## src/rtl/muldiv_unit.sv

```systemverilog
// rtl/muldiv_unit.sv - iterative RV32M multiply/divide unit, one bit per cycle
//
// Purpose: executes MUL/MULH/MULHSU/MULHU/DIV/DIVU/REM/REMU. Multiplies use
// shift-add and divides use a restoring divider, both on operand magnitudes.
// The sign is applied as the last step. Every operation takes XLEN iterations.
//
// Ports:
//   clk     - clock, rising edge
//   rst_n   - asynchronous active-low reset
//   start   - launch an operation with op/rs1/rs2 (accepted in IDLE or DONE)
//   kill    - abort the operation in flight; has priority over start
//   op      - RV32M funct3 encoding
//   rs1     - multiplicand / dividend
//   rs2     - multiplier / divisor
//   busy    - high while calculating
//   done    - one-cycle completion pulse
//   result  - result of the last completed operation
module muldiv_unit #(
  parameter int XLEN = 32
) (
  input  logic            clk,
  input  logic            rst_n,
  input  logic            start,
  input  logic            kill,
  input  logic [2:0]      op,
  input  logic [XLEN-1:0] rs1,
  input  logic [XLEN-1:0] rs2,
  output logic            busy,
  output logic            done,
  output logic [XLEN-1:0] result
);

  typedef enum logic [1:0] {S_IDLE, S_CALC, S_DONE} state_t;

  localparam logic [XLEN-1:0] CNT_LAST = XLEN'(XLEN - 1);

  state_t          state_q, state_d;
  logic [XLEN-1:0] cnt_q, cnt_d;
  logic [2:0]      op_q, op_d;
  logic            neg_q, neg_d;
  logic [XLEN-1:0] b_q, b_d;
  logic [XLEN-1:0] hi_q, hi_d;
  logic [XLEN-1:0] lo_q, lo_d;
  logic [XLEN-1:0] result_q, result_d;

  // Operand decode at launch time
  logic            sgn1, sgn2, neg1, neg2, res_neg;
  logic [XLEN-1:0] mag1, mag2;

  always_comb begin
    sgn1 = (op == 3'b001) || (op == 3'b010) || (op == 3'b100) || (op == 3'b110);
    sgn2 = (op == 3'b001) || (op == 3'b100) || (op == 3'b110);
    neg1 = sgn1 & rs1[XLEN-1];
    neg2 = sgn2 & rs2[XLEN-1];
    mag1 = neg1 ? -rs1 : rs1;
    mag2 = neg2 ? -rs2 : rs2;
    // neg captures the final sign fix-up for the whole op. Division by zero
    // keeps an unsigned all-ones quotient; the remainder then equals rs1.
    case (op)
      3'b001, 3'b010: res_neg = neg1 ^ neg2;
      3'b100:         res_neg = (neg1 ^ neg2) & (rs2 != '0);
      3'b110:         res_neg = neg1;
      default:        res_neg = 1'b0;
    endcase
  end

  // One iteration. Multiply: {hi,lo} shifts right with lo holding the
  // remaining multiplier bits. Divide: hi is the partial remainder, lo shifts
  // the dividend out at the top and the quotient in at the bottom.
  logic [XLEN:0]   add_sum, rem_shift, rem_diff;
  logic [XLEN-1:0] hi_step, lo_step;

  always_comb begin
    add_sum   = {1'b0, hi_q} + (lo_q[0] ? {1'b0, b_q} : '0);
    rem_shift = {hi_q, lo_q[XLEN-1]};
    rem_diff  = rem_shift - {1'b0, b_q};
    if (op_q[2]) begin
      // The partial remainder stays below the divisor, so the difference
      // always fits and its top bit is a true borrow.
      if (!rem_diff[XLEN]) begin
        hi_step = rem_diff[XLEN-1:0];
        lo_step = {lo_q[XLEN-2:0], 1'b1};
      end else begin
        hi_step = rem_shift[XLEN-1:0];
        lo_step = {lo_q[XLEN-2:0], 1'b0};
      end
    end else begin
      hi_step = add_sum[XLEN:1];
      lo_step = {add_sum[0], lo_q[XLEN-1:1]};
    end
  end

  // Final result from the last iteration's outputs
  logic [2*XLEN-1:0] prod, prod_s;
  logic [XLEN-1:0]   quo_s, rem_s, final_res;

  always_comb begin
    prod   = {hi_step, lo_step};
    prod_s = neg_q ? -prod : prod;
    quo_s  = neg_q ? -lo_step : lo_step;
    rem_s  = neg_q ? -hi_step : hi_step;
    case (op_q)
      3'b000:                 final_res = prod_s[XLEN-1:0];
      3'b001, 3'b010, 3'b011: final_res = prod_s[2*XLEN-1:XLEN];
      3'b100, 3'b101:         final_res = quo_s;
      default:                final_res = rem_s;
    endcase
  end

  always_comb begin
    state_d  = state_q;
    cnt_d    = cnt_q;
    op_d     = op_q;
    neg_d    = neg_q;
    b_d      = b_q;
    hi_d     = hi_q;
    lo_d     = lo_q;
    result_d = result_q;
    if (kill) begin
      state_d = S_IDLE;
    end else begin
      case (state_q)
        S_CALC: begin
          hi_d  = hi_step;
          lo_d  = lo_step;
          cnt_d = cnt_q + XLEN'(1);
          if (cnt_q == CNT_LAST) begin
            state_d  = S_DONE;
            result_d = final_res;
          end
        end
        default: begin
          state_d = S_IDLE;
          if (start) begin
            state_d = S_CALC;
            cnt_d   = '0;
            op_d    = op;
            neg_d   = res_neg;
            b_d     = mag2;
            hi_d    = '0;
            lo_d    = mag1;
          end
        end
      endcase
    end
  end

  always_ff @(posedge clk or negedge rst_n) begin
    if (!rst_n) begin
      state_q  <= S_IDLE;
      cnt_q    <= '0;
      op_q     <= '0;
      neg_q    <= 1'b0;
      b_q      <= '0;
      hi_q     <= '0;
      lo_q     <= '0;
      result_q <= '0;
    end else begin
      state_q  <= state_d;
      cnt_q    <= cnt_d;
      op_q     <= op_d;
      neg_q    <= neg_d;
      b_q      <= b_d;
      hi_q     <= hi_d;
      lo_q     <= lo_d;
      result_q <= result_d;
    end
  end

  assign busy   = (state_q == S_CALC);
  assign done   = (state_q == S_DONE);
  assign result = result_q;

endmodule

```

## config.mk

```make
export PLATFORM = asap7
export DESIGN_NAME = muldiv_unit
export DESIGN_NICKNAME = d
export VERILOG_FILES = /design/src/rtl/muldiv_unit.sv
export SDC_FILE = /design/constraint.sdc
export NUM_CORES = 1
export LEC_CHECK = 0
export BUFFER_PORTS_ARGS = -buffer_cell BUFx3_ASAP7_75t_R
export CAP_MARGIN = 20
export CORE_ASPECT_RATIO = 1.2
export CORE_MARGIN = 1
export CORE_UTILIZATION = 40
export CORNER = TC
export CTS_CLUSTER_SIZE = 30
export DETAILED_ROUTE_END_ITERATION = 16
export MAX_ROUTING_LAYER = M5
export PLACE_DENSITY_LB_ADDON = 0.08
export SYNTH_ARGS = -nofsm -noshare
export SYNTH_HDL_FRONTEND = slang
export SYNTH_SLANG_ARGS = --single-unit
```

## constraint.sdc

```tcl
# times in ps, capacitances in fF
create_clock -name clk -period 680 [get_ports clk]
set_clock_uncertainty 10 [all_clocks]
set_input_delay 34 -clock clk [delete_from_list [all_inputs] [get_ports clk]]
set_output_delay 34 -clock clk [all_outputs]
set_load 5 [all_outputs]
```

# == Yosys cells after proc, flatten, opt, wreduce, memory -nomap -nowiden ==
# Index checks and enable logic that the tools add are counted.
# op_classes
reduce_logical,14
muxes,21
eq_ne,13
add_sub_neg,8
bitwise,6
# ops
operator,count
two-way mux 32 bit,13
negation 32 bit,4
one-hot mux 32 bit (3 select lines),1
two-way mux 64 bit,1
negation 64 bit,1
adder 32 x 32 -> 33 bit,1
subtractor 33 x 32 -> 33 bit,1
"adder 32 x 1 -> 32 bit, second input constant",1
"== test 32 x 5 -> 1 bit, second input constant",1
nonzero test 32 bit,1
"== test 3 bit, second input constant",4
"== test 3 x 2 -> 1 bit, second input constant",3
"== test 3 x 1 -> 1 bit, second input constant",2
two-way mux 2 bit,3
AND reduction 3 bit,2
logical OR 1 bit,5
OR reduction 2 bit,2
AND 1 bit,3
zero test 3 bit,1
"inequality test 3 x 2 -> 1 bit, second input constant",1
one-hot mux 1 bit (3 select lines),1
OR reduction 3 bit,1
"== test 2 x 1 -> 1 bit, second input constant",1
"== test 2 bit, second input constant",1
other kinds (5),7
# totals
input_bits,71
output_inout_bits,34
register_bits,166
word_cells,70

# == Logic depth before layout (Yosys ltp) ==
# Gate-level depths: netlist (run 1).
# logic_depth
ltp_word,8
depth_mapped,23
depth_no_buf,17

# == Worst setup path after synthesis (run 1) ==
# OpenSTA, ideal clock, no wires.
# synth_timing
kind,register to register
startpoint,register lo_q[0]
endpoint,register result_q[31] (netlist: result[31])
arrival_ps,770.0
synth_period_minus_slack_ps,788.5
n_path_buf,6
t_required_ps,661.5
setup_slack_ps,-108.5
setup_ps,8.5
stages_incl_launch_ff,24
cell_sequence,DFFASRHQNx1 BUFx2 BUFx2 BUFx2 BUFx2 BUFx2 OR2x2 FAx1 INVx1 AO21x1 AO221x1 AND3x1 OA211x2 OR3x1 AOI22x1 XNOR2x2 AO22x1 BUFx2 AND4x1 AND5x1 AO21x1 XNOR2x2 AO221x1 OA21x2
# synth_via
elab_chain_cells,6
word_cells_on_any_way,11
classes_between,4 x add/sub; 7 x mux
# synth_rtl
element,line,text
"start, declared",43,"logic [XLEN-1:0] lo_q, lo_d;"
"start signal, assigned",165,lo_q <= lo_d;
two-way mux 32 bit,74,"add_sum = {1'b0, hi_q} + (lo_q[0] ? {1'b0, b_q} : '0);"
adder 32 x 32 -> 33 bit,74,
two-way mux 32 bit,77,if (op_q[2]) begin
"negation 64 bit, or another cell as far along",99,prod_s = neg_q ? -prod : prod;
"two-way mux 64 bit, or another cell as far along",99,
one-hot mux 32 bit (3 select lines) *,102,case (op_q)
"end signal, assigned",166,result_q <= result_d;
"end, declared",44,"logic [XLEN-1:0] result_q, result_d;"
# Mark *: on every way between the ends. The rest lies on a longest branch, timed or not.
# A chain may end at the register's enable or synchronous reset.

# == Worst setup path after layout (run 1) ==
# layout_timing
startpoint,register lo_q[0]
endpoint,register result_q[28] (netlist: result[28])
# layout_via
elab_chain_cells,6
word_cells_on_any_way,11
classes_between,4 x add/sub; 7 x mux
# layout_rtl
element,line
two-way mux 32 bit,74
adder 32 x 32 -> 33 bit,74
two-way mux 32 bit,77
negation 64 bit / negation 32 bit (equally long branches),"99, 101"
two-way mux 64 bit / two-way mux 32 bit (equally long branches),"99, 101"
one-hot mux 32 bit (3 select lines) *,102
# Marks and branches as above.

==> run_results.csv, run 1 <==
group,metric,value,unit
power_and_ir_drop,p_leak,0.285,uW
flow_run,cap_violations,0,
synth,postSynthAreaPerCell,0.123,um2
sta,tightest_slew,247,ps
clocking,cts_buffers,17,
route,vias,25900,
setup_path,end_kind,"flop",
global_routing,grt_first_pass_wirelength,13400,um
setup_path,cp.arrival,755,ps
sta,final_max_slew_viol_count,0,
clocking,clock_latency,96,ps
sta,min_period,685,ps
min_path,min_to,"b_q[26]",
floorplanning,die_x,26.9,um
final_layout,stdcell_count,3100,
synth,ys_ff_latch,166,
clocking,cts_tree,"built",
power_and_ir_drop,p_comb_share,77.5,%
synth,syn_area,298,um2
sta,whs,8.17,ps
final_layout,n_antenna_cell,0,
power_and_ir_drop,seqPwrFrac,11.7,%
synth,synthCells,2424,
global_routing,grt_overflow_total,0,
setup_path,crit_type,"reg -> reg",
final_layout,layout_commonest_cell,"BUFx3",
global_routing,grt_pass1_vias,22600,
final_layout,num-fill-cells,3939,
sta,finalHoldViolCount,0,
route,routed_wl,9300,um
setup_path,timing.rr.start,"lo_q[0]",
synth,async_flop_share,100,%
route,route.m4.wl,555,um
route,drt-m2-wl,3350,um
power_and_ir_drop,power-per-cell-area,9090,nW/um2
floorplanning,die_h,31.9,um
global_routing,track_usage,16.6,%
place,dp_hpwl,7250,um
clocking,cts_root_buf,"BUFx8",
synth,ys_seq_area_share,21.1,%
clocking,clock_path_buffers,2,
place,portBuffers,104,
floorplanning,ioPinCount,105,
run_status,violations,"setup timing",
floorplanning,num_rows,110,
min_path,min_path_cells,5,
place,place.gp.congestion,0.708,
sta,slew_headroom,22.8,%
setup_path,reg2reg_depth,16,
synth,ys.flop_type,"DFFASRHQNx1",
clocking,cts.sinks,166,
global_routing,grt_max_degree,104,
sta,setup_viol_count_final,2,
sta,max_freq,1.46,GHz
clocking,cts.reportedPaths.clkPinSlew,15,ps
route,detail-route-antenna-nets,0,
sta,worst_slack,-4.72,ps
setup_path,cp-start-kind,"flop",
power_and_ir_drop,p_sw,1460,uW
sta,post-route-period-util,101,%
min_path,hp-start,"rs2[26]",
power_and_ir_drop,switching_share,46.4,%
synth,yosysWarnings,1,
floorplanning,start_util,40.4,%
setup_path,crit_fanout,99,
final_layout,nNetsFinal,2940,
route,wire_per_inst,3.00,um
floorplanning,die-area,859,um2
power_and_ir_drop,p_clk_share,10.8,%
run_status,outcome,"finished, violations left",
clocking,h-tree-depth,4,
final_layout,syn2layout_area_growth,16.0,%
final_layout,final_cell_mix,"BUFx3 (271), AO21x1 (237), XNOR2x2 (191), DFFASRHQNx1 (166), TIEHIx1 (166)",
power_and_ir_drop,p_int,1680,uW
min_path,hp-class,"in -> reg",
synth,ys_types,42,
power_and_ir_drop,ir_drop,0.00425,V
final_layout,drive_above_1_share,45.1,%
setup_path,reg2reg_setup_slack,-5,ps
route,viasPerCell,8.34,
setup_path,reg2reg_to,"result[28]",
place,dpl.cell_count,2899,
route,firstDrtPassIters,4,
route,first_iter_violations,528,
power_and_ir_drop,finalPower,3140,uW
floorplanning,coreArea,738,um2
route,post-route-drc-count,0,
route,dr_wl_m3,5140,um
setup_path,required,750,ps
## through the flow
step,worst slack (ps),util [%],area [um2],setup TNS [ps]
after floorplan,-18.2,-,307,-138
after global placement,8.10,43.9,324,0
after detailed placement,-1.58,43.9,324,-1.58
after CTS,0.615,46.3,342,0
after global routing,-8.70,46.9,346,-19.7
final,-4.72,46.9,346,-8.48
## what timing repair did
item | CTS | global route
hold endpoints to repair | 134 | 29
setup endpoints to repair | 8 | 15
setup buffers | 5 | 18
gates cloned | 1 | 3
pin swaps | 4 | 23
hold buffers | 135 | 6
## worst max-delay path, stage by stage (launching register included)
cell	delay (ps)
DFFASRHQNx1	62
BUFx3	26
BUFx24	31
OR5x1	72
AO33x2	54
AO21x1	28
OR2x2	29
OR4x1	48
AOI211x1	22
AOI21x1	19
NAND3x1	25
AND3x2	39
AND5x1	48
AO31x2	24
XNOR2x2	34
AO221x1	31
OA21x2	19
## Yosys cell counts (all sizes together) (17+ instances only)
cell | instances | area [um2]
AO21 | 241 | 21.1
XNOR2 | 191 | 30.6
BUF | 172 | 12.6
DFFASRHQN | 166 | 62.9
AND2 | 159 | 13.9
INV | 148 | 6.49
OA21 | 146 | 14.9
NAND2 | 122 | 10.7
AND3 | 116 | 10.1
OR3 | 112 | 9.80
OR2 | 95 | 8.31
AOI21 | 89 | 10.4
OA211 | 79 | 9.21
NOR2 | 72 | 6.30
OR4 | 63 | 6.43
AND4 | 57 | 5.82
XOR2 | 51 | 8.18
OAI21 | 49 | 5.72
AO32 | 39 | 4.55
AO221 | 30 | 4.37
OR5 | 30 | 3.50
MAJ | 28 | 3.67
OA31 | 22 | 4.81
AND5 | 21 | 2.62
NAND3 | 18 | 2.89
OAI22 | 17 | 2.48
## sequential cells by signal, indices dropped and copies added, names as in the netlist
name     count
b_q         32
cnt_q       32
hi_q        32
lo_q        32
neg_q        1
op_q         3
result      32
state_q      2
## cell type report
cell class	count	area, um2	share of cell area [%]
Tap cell	220	6.42	1.86
Sequential cell	166	62.9	18.2
Inverter	148	6.58	1.90
Timing Repair Buffer	431	37.6	10.9
Clock buffer	21	5.96	1.72
Clock inverter	11	1.31	0.380
Tie cell	166	7.26	2.10
Multi-Input combinational cell	1937	218	63.0
## power groups by stage
stage          Clock, uW  Combinational (uW)  Sequential (uW)
3_5_place_dp           0                2330              374
3_3_place_gp           0                2320              374
4_1_cts              344                2360              369
2_1_floorplan          0                1920              350
6_report             339                2430              368
5_1_grt              354                2510              373
## metal layers
layer  global-route usage (%)  part of all wire [%]
M7                          -                     0
M6                          -                     0
M5                       2.88                   2.8
M4                       1.97                   6.0
M3                       29.5                    55
M2                       26.8                    36
## worst max-delay path by stage
stage / to / depth (start not counted) / from / slack, ps
4_1_cts: result[24] / 20 / b_q[0] / 0.6
2_1_floorplan: result[29] / 22 / lo_q[0] / -18
5_1_grt: result[28] / 16 / lo_q[0] / -9
3_5_place_dp: result[29] / 17 / lo_q[0] / -2
6_report: result[28] / 16 / lo_q[0] / -5
3_3_place_gp: result[29] / 17 / lo_q[0] / 8
## cell families (layout without fill, tap and decap cells)
kind of cell | Yosys count | after routing | share of synthesized area [%]
xor+xnor | 242 | 242 | 13.0
compound gates | 788 | 788 | 30.5
fa+ha+maj | 30 | 30 | 1.37
buf+inv | 320 | 611 | 6.40
flops | 166 | 166 | 21.1
simple gates | 877 | 877 | 27.6
other cells | 1 | 166 | 0.0147
(Power assumes the default switching activity.)
==> inputs of run 2 (changes only) <==
--- a/config.mk
+++ b/config.mk
@@ -15,4 +15,4 @@
 export DETAILED_ROUTE_END_ITERATION = 16
+export HOLD_SLACK_MARGIN = 5.0
 export MAX_ROUTING_LAYER = M5
-export PLACE_DENSITY_LB_ADDON = 0.08
 export SYNTH_ARGS = -nofsm -noshare
==> constraint.sdc (replaced) <==
# times in ps, capacitances in fF
create_clock -name clk -period 680 [get_ports clk]
set_clock_uncertainty 10 [all_clocks]
set_input_delay 0 -clock clk [delete_from_list [all_inputs] [get_ports clk]]
set_output_delay 0 -clock clk [all_outputs]
set_load 5 [all_outputs]
==> run 2 against run 1 <==
  * The run still ends with setup timing unresolved
  * Worst hold slack worse by 4.4 ps
  * Cell area rose by 3.1%
  * Utilization up 1.5 points
  * Register-to-register slack got worse by 12 ps
  * Count of clock-buffer cells in the layout increased by 2
  * Worst setup slack worse by 12 ps
  * Via count increased by 3.7%
  * Sequential share of layout area is 0.55 points lower
  * Critical endpoint is now result[21]
  * Combinational power grew 2%
  * Power rose by 1.5%
  * Largest cell class unchanged
  * Non-clock buffer count grew 154
==> run_results.csv, run 2 (synthesis gave the netlist of run 1 again) <==
group,metric,value,unit
floorplanning,die_x,26.9,um
sta,max_freq,1.44,GHz
floorplanning,die_h,31.9,um
floorplanning,start_util,40.4,%
route,firstDrtPassIters,4,
run_status,outcome,"finished, violations left",
route,detail-route-antenna-nets,0,
clocking,cts_root_buf,"BUFx8",
sta,setup_viol_count_final,15,
setup_path,end_kind,"flop",
sta,slew_headroom,18.0,%
route,wire_per_inst,2.82,um
global_routing,grt_max_degree,109,
clocking,cts.sinks,166,
place,portBuffers,104,
floorplanning,die-area,859,um2
setup_path,cp.arrival,755,ps
final_layout,fin_area,357,um2
sta,min_period,697,ps
power_and_ir_drop,ir_drop,0.00398,V
setup_path,cp_cell_sequence,"BUFx3, OR3x1, FAx1, INVx1, AO21x1, AO221x1, AND3x2, OA211x2, OA31x2, OA31x2, XNOR2x2, AO22x2, AND4x2, AND5x1, OA21x2, XNOR2x2, AO221x1, OA21x2",
route,vias,26800,
route,dr_wl_m3,5060,um
sta,post-route-period-util,102,%
clocking,clock_latency,104,ps
final_layout,drive_above_1_share,47.9,%
global_routing,track_usage,16.4,%
run_status,violations,"setup timing",
final_layout,n_antenna_cell,0,
final_layout,nNetsFinal,3094,
sta,grt_setup_unrepaired,"yes",
min_path,hp-class,"in -> reg",
route,first_iter_violations,747,
setup_path,cp-start-kind,"flop",
flow_run,cap_violations,0,
clocking,cts_buffers,17,
setup_path,critPathSlowestCell,"DFFASRHQNx1",
setup_path,critPathTopFamily,"compound AO/OA/AOI/OAI gates",
setup_path,crit_fanout,6,
final_layout,final_cell_mix,"BUFx2 (314), BUFx3 (251), AO21x1 (237), XNOR2x2 (191)",
place,placed_area,323,um2
route,drt-m2-wl,3110,um
setup_path,slowest_delay,65,ps
route,route.m4.wl,694,um
sta,tightest_slew,262,ps
clocking,h-tree-depth,4,
power_and_ir_drop,power-per-cell-area,8940,nW/um2
clocking,cts.reportedPaths.clkPinSlew,15,ps
power_and_ir_drop,p_leak,0.295,uW
place,place.gp.congestion,0.749,
floorplanning,num_rows,110,
floorplanning,ioPinCount,105,
setup_path,required,738,ps
clocking,cts_tree,"built",
global_routing,grt_pass1_vias,23800,
sta,finalHoldViolCount,0,
place,place_ws,8.60,ps
global_routing,grt_overflow_total,0,
route,routed_wl,9170,um
clocking,clock_path_buffers,2,
final_layout,syn2layout_area_growth,19.6,%
sta,setup_tns,-123,ps
setup_path,crit_type,"reg -> reg",
route,maxUsedRoutingLayer,"M5",
power_and_ir_drop,finalPower,3190,uW
route,post-route-drc-count,0,
sta,final_max_slew_viol_count,0,
setup_path,crit_buf_inv,2,
final_layout,layout_commonest_cell,"BUFx2",
global_routing,grt_first_pass_wirelength,13500,um
place,dp_hpwl,7030,um
sta,worst_slack,-16.6,ps
floorplanning,coreArea,738,um2
route,viasPerCell,8.24,
[run 2: cell count changes in the layout (fill, tap and decap cells not counted), sizes merged]
cell	change
BUF	+156
CKINVDC	-1
INV	-2
[run 2: metrics by stage]
step	instances	hold slack [ps]	utilization (%)
4_1_cts	3226	5.13	47.7
6_report	3253	3.74	48.3
3_3_place_gp	2893	19.5	43.8
3_5_place_dp	2893	12.0	43.8
5_1_grt	3253	5.50	48.3
2_1_floorplan	2589	-31.2	-
[run 2: power breakdown]
group,switching (uW),internal (uW),total [uW]
Combinational,1270,1220,2490
Sequential,63.1,301,364
Clock,137,195,332
Total,1470,1710,3190
[run 2: timing repair]
action	CTS	global route
setup buffers	0	14
hold endpoints to repair	197	18
endpoints found under the setup margin	1	21
gates cloned	0	2
hold buffers	302	10
pin swaps	1	16
[run 2: worst paths after layout]
path | startpoint | to | slack [ps] | depth (start not counted)
max | b_q[0] | result[21] | -17 | 18
min | rs2[12] | b_q[12] | 4 | 8
max reg2reg | b_q[0] | result[21] | -17 | 18
min reg2reg | cnt_q[3] | cnt_q[3] | 48 | 1
max in group asynchronous | rst_n | cnt_q[5] | 495 | 10
min in group asynchronous | rst_n | b_q[24] | 8 | 8
[run 2: routing by layer]
metal	GRT usage, %	vias up
M7	-	-
M6	-	0
M5	3.16	0
M4	2.09	194
M3	29.3	1625
M2	25.9	15200
M1	-	9804
[run 2: layout make-up]
class	instances	area (um2)
Sequential cell	166	62.9
Inverter	148	6.53
Fill cell	3899	381
Tap cell	220	6.42
Timing Repair Buffer	585	48.3
Multi-Input combinational cell	1937	218
Clock buffer	23	6.08
Tie cell	166	7.26
Clock inverter	8	0.816
[run 2: worst register-to-register path, delay by kind of cell (launching register included)]
family / cells / stage delay (ps)
AO/OA/AOI/OAI: 9 / 273
XOR/XNOR: 2 / 67
adder cells (fa/ha/maj): 1 / 34
buffers and inverters: 2 / 55
flip-flops: 1 / 65
AND/OR/NAND/NOR: 4 / 166
